## src/rtl/dcache_mem_port_if.sv

```systemverilog
// Sysbus request/response channel between the line engine (master) and memory (slave).
// Request side is valid/ack; response side is valid with a combinational ack from the master.
interface dcache_mem_port_if #(
  parameter int BUS_DATA_WIDTH = 64,
  parameter int BUS_TAG_WIDTH  = 13
) ();
  logic                      reqcyc;
  logic                      reqack;
  logic [BUS_DATA_WIDTH-1:0] req;
  logic [BUS_TAG_WIDTH-1:0]  reqtag;
  logic                      respcyc;
  logic                      respack;
  logic [BUS_DATA_WIDTH-1:0] resp;
  logic [BUS_TAG_WIDTH-1:0]  resptag;

  modport master (
    output reqcyc, req, reqtag, respack,
    input  reqack, respcyc, resp, resptag
  );

  modport slave (
    input  reqcyc, req, reqtag, respack,
    output reqack, respcyc, resp, resptag
  );
endinterface

```

## src/rtl/dcache_mem_port.sv

```systemverilog
// Moves one 8-beat cache line per request between the L1 dcache and the Sysbus (refill or writeback).
// Latency: writeback 10 cycles on a zero-wait bus; beats stall on reqack/respcyc; later requests ignored until IDLE.
module dcache_mem_port #(
  parameter int                       BUS_DATA_WIDTH = 64,
  parameter int                       BUS_TAG_WIDTH  = 13,
  parameter logic [BUS_TAG_WIDTH-1:0] READ_TAG       = 13'h1100,
  parameter logic [BUS_TAG_WIDTH-1:0] WRITE_TAG      = 13'h1101
) (
  input  logic                        clk,
  input  logic                        reset,
  input  logic                        in_req_read,
  input  logic                        in_req_writeback,
  input  logic [63:0]                 in_address,
  input  logic [8*BUS_DATA_WIDTH-1:0] in_wb_data,
  output logic [8*BUS_DATA_WIDTH-1:0] out_data,
  output logic [9:0]                  out_offset,
  output logic [9:0]                  out_offset_write,
  output logic                        out_busy,
  dcache_mem_port_if.master           bus
);

  localparam int         LINE_W = 8 * BUS_DATA_WIDTH;
  localparam logic [9:0] STEP   = 10'(BUS_DATA_WIDTH);

  typedef enum logic [2:0] {
    IDLE, WB_ADDR, WB_DATA, WB_DONE, RD_ADDR, RD_DATA, RD_DONE
  } state_t;

  state_t                    state_q, state_n;
  logic [2:0]                cnt_q, cnt_n, cnt_inc;
  logic [LINE_W-1:0]         line_q, line_n;
  logic [LINE_W-1:0]         data_q, data_n;
  logic [9:0]                off_q, off_n;
  logic [9:0]                offw_q, offw_n;
  logic                      busy_q;
  logic                      reqcyc_q, reqcyc_n;
  logic [BUS_DATA_WIDTH-1:0] req_q, req_n;
  logic [BUS_TAG_WIDTH-1:0]  reqtag_q, reqtag_n;
  logic                      take;

  assign cnt_inc = cnt_q + 3'd1;
  assign take    = (state_q == RD_DATA) && bus.respcyc && (bus.resptag == READ_TAG);

  assign bus.respack      = take;
  assign bus.reqcyc       = reqcyc_q;
  assign bus.req          = req_q;
  assign bus.reqtag       = reqtag_q;
  assign out_data         = data_q;
  assign out_offset       = off_q;
  assign out_offset_write = offw_q;
  assign out_busy         = busy_q;

  always_comb begin
    state_n  = state_q;
    cnt_n    = cnt_q;
    line_n   = line_q;
    data_n   = data_q;
    off_n    = off_q;
    offw_n   = offw_q;
    reqcyc_n = reqcyc_q;
    req_n    = req_q;
    reqtag_n = reqtag_q;

    case (state_q)
      IDLE: begin
        off_n    = '0;
        offw_n   = '0;
        cnt_n    = '0;
        reqcyc_n = 1'b0;
        req_n    = '0;
        reqtag_n = '0;
        // Writeback wins so a dirty victim leaves before its refill overwrites the set.
        if (in_req_writeback) begin
          state_n  = WB_ADDR;
          line_n   = in_wb_data;
          reqcyc_n = 1'b1;
          req_n    = BUS_DATA_WIDTH'({in_address[63:6], 6'b0});
          reqtag_n = WRITE_TAG;
        end else if (in_req_read) begin
          state_n  = RD_ADDR;
          reqcyc_n = 1'b1;
          req_n    = BUS_DATA_WIDTH'({in_address[63:6], 6'b0});
          reqtag_n = READ_TAG;
        end
      end
      WB_ADDR: begin
        if (bus.reqack) begin
          state_n = WB_DATA;
          cnt_n   = '0;
          req_n   = line_q[BUS_DATA_WIDTH-1:0];
        end
      end
      WB_DATA: begin
        if (bus.reqack) begin
          offw_n = offw_q + STEP;
          if (cnt_q == 3'd7) begin
            state_n  = WB_DONE;
            cnt_n    = '0;
            reqcyc_n = 1'b0;
            req_n    = '0;
            reqtag_n = '0;
          end else begin
            cnt_n = cnt_inc;
            req_n = line_q[int'(cnt_inc) * BUS_DATA_WIDTH +: BUS_DATA_WIDTH];
          end
        end
      end
      WB_DONE: begin
        state_n = IDLE;
        offw_n  = '0;
      end
      RD_ADDR: begin
        if (bus.reqack) begin
          state_n  = RD_DATA;
          reqcyc_n = 1'b0;
          req_n    = '0;
          reqtag_n = '0;
        end
      end
      RD_DATA: begin
        if (take) begin
          data_n[int'(cnt_q) * BUS_DATA_WIDTH +: BUS_DATA_WIDTH] = bus.resp;
          off_n = off_q + STEP;
          cnt_n = cnt_inc;
          if (cnt_q == 3'd7) state_n = RD_DONE;
        end
      end
      RD_DONE: begin
        state_n = IDLE;
        off_n   = '0;
      end
      default: state_n = IDLE;
    endcase
  end

  always_ff @(posedge clk) begin
    if (!reset) begin
      state_q  <= IDLE;
      cnt_q    <= '0;
      line_q   <= '0;
      data_q   <= '0;
      off_q    <= '0;
      offw_q   <= '0;
      busy_q   <= 1'b0;
      reqcyc_q <= 1'b0;
      req_q    <= '0;
      reqtag_q <= '0;
    end else begin
      state_q  <= state_n;
      cnt_q    <= cnt_n;
      line_q   <= line_n;
      data_q   <= data_n;
      off_q    <= off_n;
      offw_q   <= offw_n;
      busy_q   <= (state_n != IDLE);
      reqcyc_q <= reqcyc_n;
      req_q    <= req_n;
      reqtag_q <= reqtag_n;
    end
  end

endmodule

```

## src/flat_wrapper.sv

```systemverilog
// flat-port wrapper written by rule: the top's interface ports become plain ports
module dcache_mem_port_flat 
#(
  parameter int                       BUS_DATA_WIDTH = 64,
  parameter int                       BUS_TAG_WIDTH  = 13,
  parameter logic [BUS_TAG_WIDTH-1:0] READ_TAG       = 13'h1100,
  parameter logic [BUS_TAG_WIDTH-1:0] WRITE_TAG      = 13'h1101
)
  (clk, reset, in_req_read, in_req_writeback, in_address, in_wb_data, out_data, out_offset, out_offset_write, out_busy, bus_reqcyc, bus_req, bus_reqtag, bus_respack, bus_reqack, bus_respcyc, bus_resp, bus_resptag);
  dcache_mem_port_if #(.BUS_DATA_WIDTH(BUS_DATA_WIDTH), .BUS_TAG_WIDTH(BUS_TAG_WIDTH)) bus_i ();
  input  logic clk;
  input  logic reset;
  input  logic in_req_read;
  input  logic in_req_writeback;
  input  logic [63:0] in_address;
  input  logic [8*BUS_DATA_WIDTH-1:0] in_wb_data;
  output logic [8*BUS_DATA_WIDTH-1:0] out_data;
  output logic [9:0] out_offset;
  output logic [9:0] out_offset_write;
  output logic out_busy;
  output wire logic [$bits(bus_i.reqcyc)-1:0] bus_reqcyc;
  output wire logic [$bits(bus_i.req)-1:0] bus_req;
  output wire logic [$bits(bus_i.reqtag)-1:0] bus_reqtag;
  output wire logic [$bits(bus_i.respack)-1:0] bus_respack;
  input wire logic [$bits(bus_i.reqack)-1:0] bus_reqack;
  input wire logic [$bits(bus_i.respcyc)-1:0] bus_respcyc;
  input wire logic [$bits(bus_i.resp)-1:0] bus_resp;
  input wire logic [$bits(bus_i.resptag)-1:0] bus_resptag;
  assign bus_reqcyc = bus_i.reqcyc;
  assign bus_req = bus_i.req;
  assign bus_reqtag = bus_i.reqtag;
  assign bus_respack = bus_i.respack;
  assign bus_i.reqack = bus_reqack;
  assign bus_i.respcyc = bus_respcyc;
  assign bus_i.resp = bus_resp;
  assign bus_i.resptag = bus_resptag;
  dcache_mem_port #(.BUS_DATA_WIDTH(BUS_DATA_WIDTH), .BUS_TAG_WIDTH(BUS_TAG_WIDTH), .READ_TAG(READ_TAG), .WRITE_TAG(WRITE_TAG)) u_core (.clk(clk), .reset(reset), .in_req_read(in_req_read), .in_req_writeback(in_req_writeback), .in_address(in_address), .in_wb_data(in_wb_data), .out_data(out_data), .out_offset(out_offset), .out_offset_write(out_offset_write), .out_busy(out_busy), .bus(bus_i));
endmodule
```

## config.mk

```make
export PLATFORM = asap7
export DESIGN_NAME = dcache_mem_port_flat
export DESIGN_NICKNAME = d
export VERILOG_FILES = /design/src/rtl/dcache_mem_port_if.sv /design/src/rtl/dcache_mem_port.sv /design/src/flat_wrapper.sv
export SDC_FILE = /design/constraint.sdc
export NUM_CORES = 2
export LEC_CHECK = 0
export ABC_AREA = 1
export BUFFER_PORTS_ARGS = -buffer_cell BUFx4_ASAP7_75t_R
export CORE_MARGIN = 1.2
export CORE_UTILIZATION = 45
export CORNER = BC
export CTS_BUF_LIST = BUFx16f_ASAP7_75t_R
export CTS_CLUSTER_SIZE = 20
export DETAILED_ROUTE_END_ITERATION = 10
export PLACE_DENSITY = 0.68
export SETUP_SLACK_MARGIN = 20.0
export SYNTH_ARGS = -nofsm -noshare
export SYNTH_HDL_FRONTEND = slang
export SYNTH_SLANG_ARGS = --single-unit
```

## constraint.sdc

```tcl
# times in ps, capacitances in fF
create_clock -name clk -period 510 [get_ports clk]
set_input_delay 51 -clock clk [delete_from_list [all_inputs] [get_ports clk]]
set_output_delay 51 -clock clk [all_outputs]
set_load 1 [all_outputs]
```

Word-level counts from Yosys, hierarchy flattened
Index checks and enable logic that the tools add are counted.
Widths: inputs -> output; s select.
{"block": "word_totals", "reg_bits": 1129, "in_bits": 659, "output_inout_bits": 612, "wordCells": 86}
{"block": "classes", "addsub": 4, "n_eq_ne": 13, "n_shift": 3, "mux": 38, "reduce_logical": 18}
{"cell": "$bwmux 512", "count": 1}
{"cell": "$shift 64x33->512 const A", "count": 1}
{"cell": "$shiftx 512x10->64", "count": 1}
{"cell": "$shiftx 64x33->512", "count": 1}
{"cell": "$mux 64", "count": 6}
{"cell": "$pmux 64 s4", "count": 1}
{"cell": "$mux 13", "count": 5}
{"cell": "$pmux 10 s2", "count": 2}
{"cell": "$pmux 13 s3", "count": 1}
{"cell": "$mux 3", "count": 12}
{"cell": "$neg 9->33", "count": 1}
{"cell": "$add 10x7->10 const B", "count": 2}
{"cell": "$mux 10", "count": 2}
{"cell": "$pmux 3 s5", "count": 1}
{"cell": "$eq 13x13->1 const B", "count": 1}
{"cell": "$eq 3x3->1 const B", "count": 4}
{"cell": "$pmux 3 s4", "count": 1}
{"cell": "$reduce_and 4->1", "count": 3}
{"cell": "$ne 2x2->1 const B", "count": 4}
{"cell": "$reduce_and 2->1", "count": 4}
{"cell": "$reduce_bool 4->1", "count": 2}
{"cell": "$eq 3x2->1 const B", "count": 2}
{"cell": "$reduce_bool 3->1", "count": 2}
{"cell": "$mux 1", "count": 5}
{"cell": "8 further kinds", "count": 11}

Depth between registers and ports, before layout
{"block": "logic_depth", "word_depth": 6, "mapped_depth": 11, "ltp_nobuf": 9}

Worst setup path after synthesis
No wires, ideal clock.
{"block": "synth_path", "kind": "input-to-output", "from": "input port bus_resptag[9]", "to": "output port bus_respack", "arrival_time_ps": 170.3, "required_time_ps": 459.0, "setup_slack_ps": 288.7, "path_stages": 6, "n_path_buf": 2, "path_cell_list": "NOR2x1 > AND3x1 > INVx2 > NOR2x2 > BUFx3 > BUFx4f"}
{"block": "synth_between", "elab_chain_len": 2}
{"element": "start: declaration", "line": "flat_wrapper.sv:28", "rtl": "input wire logic [$bits(bus_i.resptag)-1:0] bus_resptag;"}
{"element": "$eq 13x13->1", "line": "dcache_mem_port.sv:42", "rtl": "assign take = (state_q == RD_DATA) && bus.respcyc && (bus.resptag == READ_TAG);"}
{"element": "$logic_and 1x1->1", "line": "dcache_mem_port.sv:42"}
{"element": "end: declaration", "line": "flat_wrapper.sv:24", "rtl": "output wire logic [$bits(bus_i.respack)-1:0] bus_respack;"}
Every way passes these cells.

Worst setup path in the final report
{"block": "layout_path", "from": "register u_core.cnt_q[0]", "to": "register u_core.req_q[60], in the netlist u_core.bus.req[60]"}
{"block": "layout_between", "elab_chain_len": 5, "elab_cells_between_ends": 6, "cone_classes": "1 x add/sub; 1 x eq/ne; 1 x shift; 3 x mux"}
{"element": "start: declaration", "line": "dcache_mem_port.sv:30", "rtl": "logic [2:0] cnt_q, cnt_n, cnt_inc;"}
{"element": "start signal: assignment", "line": "dcache_mem_port.sv:150", "rtl": "cnt_q <= cnt_n;"}
{"element": "$add 3x1->3", "line": "dcache_mem_port.sv:41", "rtl": "assign cnt_inc = cnt_q + 3'd1;"}
{"element": "$shiftx 512x10->64", "line": "dcache_mem_port.sv:104", "rtl": "req_n = line_q[int'(cnt_inc) * BUS_DATA_WIDTH +: BUS_DATA_WIDTH];"}
{"element": "$mux 64 (*)", "line": "dcache_mem_port.sv:96", "rtl": "if (cnt_q == 3'd7) begin"}
{"element": "$mux 64 (*)", "line": "dcache_mem_port.sv:94", "rtl": "if (bus.reqack) begin"}
{"element": "$pmux 64 s4 (*)", "line": "dcache_mem_port.sv:64", "rtl": "case (state_q)"}
{"element": "end signal: assignment", "line": "dcache_mem_port.sv:157", "rtl": "req_q <= req_n;"}
{"element": "end: declaration", "line": "dcache_mem_port.sv:37", "rtl": "logic [BUS_DATA_WIDTH-1:0] req_q, req_n;"}
Every way passes the cells marked *; elsewhere a longest branch is shown, timed or not. The select of a mux whose other input is x is not followed.
A chain may end at the register's enable or synchronous reset.

==> impl_metrics.toml <==
[cts]
cts.sinks = 1105
cts_tree = "done"
root_buffer = "BUFx16f"
cts_buffer_depth = 3
h-tree-depth = 3
cts_buffers = 66
cts_setup_buffers = 0
clk_latency_ps = 76
clk_pin_slew_ps = 14
post_cts_resized = 0

[synth]
synth_fa_ha_area_frac = 0
synth-xor-area-share = 0.0003905
synth_ff_type = "DFFHQNx1"
ys_warn_count = 1
syn_avg_cell_area_sq_um = 0.1278
synth_largest_area_cell = "DFFHQNx1"
synth_seq_area_share = 0.3923
synth_common_cells = "DFFHQNx1 (1,105), INVx1 (1,045), OA21x2 (898), AOI21x1 (618), BUFx2 (543)"
async_flop_share = 0
synth.area.top_cells = "DFFHQNx1 (39%), OA21x2 (11%), AOI21x1 (8.8%)"
synth_compound_area_frac = 0.3346
yosysMostFrequentCell = "DFFHQNx1"
syn-instance-count = 6427
synth_comb_area_leader = "compound AO/OA/AOI/OAI gates"
ys_ff_latch = 1105
synth-simple-area-share = 0.1537
ys_types = 35
synth_area_sq_um = 821.4
netlist.area_leader.share = 0.3923

[power_and_ir_drop]
swShare = 0.2749
power.density_nw_per_um2 = 7743
vdd_drop_max_mv = 4.353
p_comb_frac = 0.224
p_leak_nw = 659.3
seq_power_share = 0.466
p_sw_mw = 2.192
p_int_mw = 5.783
p_clk_frac = 0.311
total_power_mw = 7.976

[sta]
fin_crit_sh = 0.7552
max_slew.worst_pin.slew_ps = 349.9
finClkSkew_ps = 11.59
fmax_mhz = 2596
fin_setup_tns_ps = 0
finalSetupViolCount = 0
rsz0062_at_grt = "no"
maxSlewHeadroom = -0.09348
maxSlewViolCount = 38
finalHoldViolCount = 0
post-route-min-period_ps = 385.2
worst_slack_ps = 124.8

[place]
placedCellCount = 7546
portBuffers = 1242
dp_hpwl_um = 19330
dp_slack_ps = 134.3
gp_congestion = 0.5897

[global_route]
grt_use_total = 0.1526
grt-busiest-layer = "M2"
grt_use_m2 = 0.3471
grt_pass1_vias = 59720
grt_max_degree = 135
grtUsagem3 = 0.2964
grt-ovfl-total = 0
m4_usage = 0.05982
grt_pass1_wl_um = 38290

[worst_setup_path]
reg2regPathDepth = 7
worstSetupPathType = "reg2reg"
r2r_end = "u_core.bus.req[60]"
rrSetupSlack_ps = 125
cp.required_ps = 578
worst_setup_path_end_kind = "flop"
arrival_ps = 453
crit_fanout = 35
start_kind = "flop"
regToRegStartpoint = "u_core.cnt_q[0]"

[die]
num_io_pins = 1271
dieHeight_um = 45.12
row_count = 157
die-area_sq_um = 2036
initial_core_util = 0.4542
die_w_um = 45.12
coreArea_sq_um = 1808

[detailed_routing]
vias_per_cell = 7.753
firstDrtPassIters = 4
drc = 0
detail_route.wl_per_cell_um = 3.075
drt_iter0_drc = 1401
ant_nets = 0
totalWireLength_um = 26910
vias = 67850

[worst_hold_path]
min_path_type = "in2reg"
min_path_cells = 3
min_to = "u_core.line_q[407]"
min_from = "in_wb_data[407]"

[job]
drv_cap = 0

[layout]
drive_gt1_frac = 0.4398
fin_cells = 8751
antenna_cells = 0
synthToLayoutAreaGrowth_pct = 25.39
finalNetCount = 9001

[outcome]
violations = "max-slew violations"
status = "complete, but fails checks"
[per-stage QoR]
| step | hold slack [ps] | area, sq um | util |
|---|---|---|---|
| after floorplan | 41.99 | 822.3 | - |
| after global placement | 43.10 | 924.1 | 0.5110 |
| after detailed placement | 43.38 | 924.1 | 0.5110 |
| after CTS | 0.09658 | 1029 | 0.5692 |
| after global routing | 7.704 | 1030 | 0.5696 |
| final | 13.82 | 1030 | 0.5696 |
[state kept, by name (all words and copies together) (netlist names)]
name                     flops
u_core.line_q              512
u_core.out_offset_write      4
u_core.bus.req              64
u_core.bus.reqtag            2
u_core.out_data            512
u_core.state_q               3
u_core.out_offset            4
u_core.cnt_q                 3
u_core.out_busy              1
[final cells by class]
class                      count  area (sq um)
tap                          393         11.46
multi-input combinational   3607         402.8
inverter                    1056         46.51
tie                           22        0.9623
clock buffer                  70         22.45
sequential                  1105         322.2
timing repair buffer        2484         222.4
fill                        8850         778.4
clock inverter                14         1.225
[how the worst max path moves through the flow]
stage,end,cells after the start,start
final,u_core.bus.req[60],7,u_core.cnt_q[0]
after detailed placement,u_core.bus.req[60],7,u_core.cnt_q[0]
after global routing,u_core.bus.req[48],7,u_core.cnt_q[0]
after global placement,u_core.bus.req[21],7,u_core.cnt_q[0]
after CTS,bus_respack,5,u_core.state_q[2]
after floorplan,bus_respack,6,bus_resptag[9]
[power by group through the flow]
stage          clock network, mW  logic, mW  registers (mW)
2_1_floorplan                  0       1.20            3.80
3_3_place_gp                   0       1.55            3.81
3_5_place_dp                   0       1.56            3.81
4_1_cts                     2.48       1.76            3.72
5_1_grt                     2.57       1.84            3.72
6_report                    2.48       1.79            3.71
[layer usage]
layer	routed length, um	part of all wire
M6	14	0.00052
M4	3984	0.15
M3	12430	0.46
M5	1286	0.048
M7	0	0
M2	9198	0.34
[worst max-delay path, cell delays in order, from the launching register on]
cell and delay (ps):
DFFHQNx1 72, NOR2x2 57, NOR2x2 51, INVx2 17, NAND2x2 58, AOI21x1 33
OAI21x1 19, AOI21x1 11
[repair_timing]
item	in CTS	in global routing
hold endpoints to repair	664	0
hold buffers	1119	0
endpoints found under the setup margin	0	0
[cell families (layout without fill, tap and decap cells)]
group / count (synthesis) / count (layout)
buf+inv: 1714 / 3624
flops: 1105 / 1105
simple gates: 1087 / 1087
compound gates: 2518 / 2518
xor+xnor: 2 / 2
other cells: 1 / 22
[cell usage in the layout, fill, tap and decap left out, types with 2 or more instances in the layout]
cell type | Yosys | final
AND3x4 | 0 | 4
BUFx3 | 69 | 74
NAND3x1 | 398 | 396
BUFx16f | 0 | 72
OR4x1 | 80 | 80
OAI22x1 | 4 | 4
NOR3x2 | 1 | 2
NAND2x1 | 138 | 136
TIELOx1 | 1 | 22
AND3x1 | 107 | 103
AOI22x1 | 182 | 182
AO22x1 | 24 | 24
AND2x2 | 88 | 87
INVx3 | 1 | 6
NAND2x2 | 4 | 6
AOI21x1 | 618 | 618
NOR2x1 | 250 | 245
INVx8 | 0 | 2
OAI21x1 | 168 | 168
NOR2x2 | 5 | 10
OA21x2 | 898 | 898
AO21x1 | 489 | 489
OA211x2 | 87 | 87
OR3x1 | 14 | 14
INVx2 | 10 | 12
AOI211x1 | 47 | 47
BUFx2 | 543 | 1119
DFFHQNx1 | 1105 | 1105
BUFx6f | 12 | 47
INVx1 | 1045 | 1048
NAND3x2 | 1 | 3
BUFx4 | 1 | 1241
(Power assumes the default switching activity.)
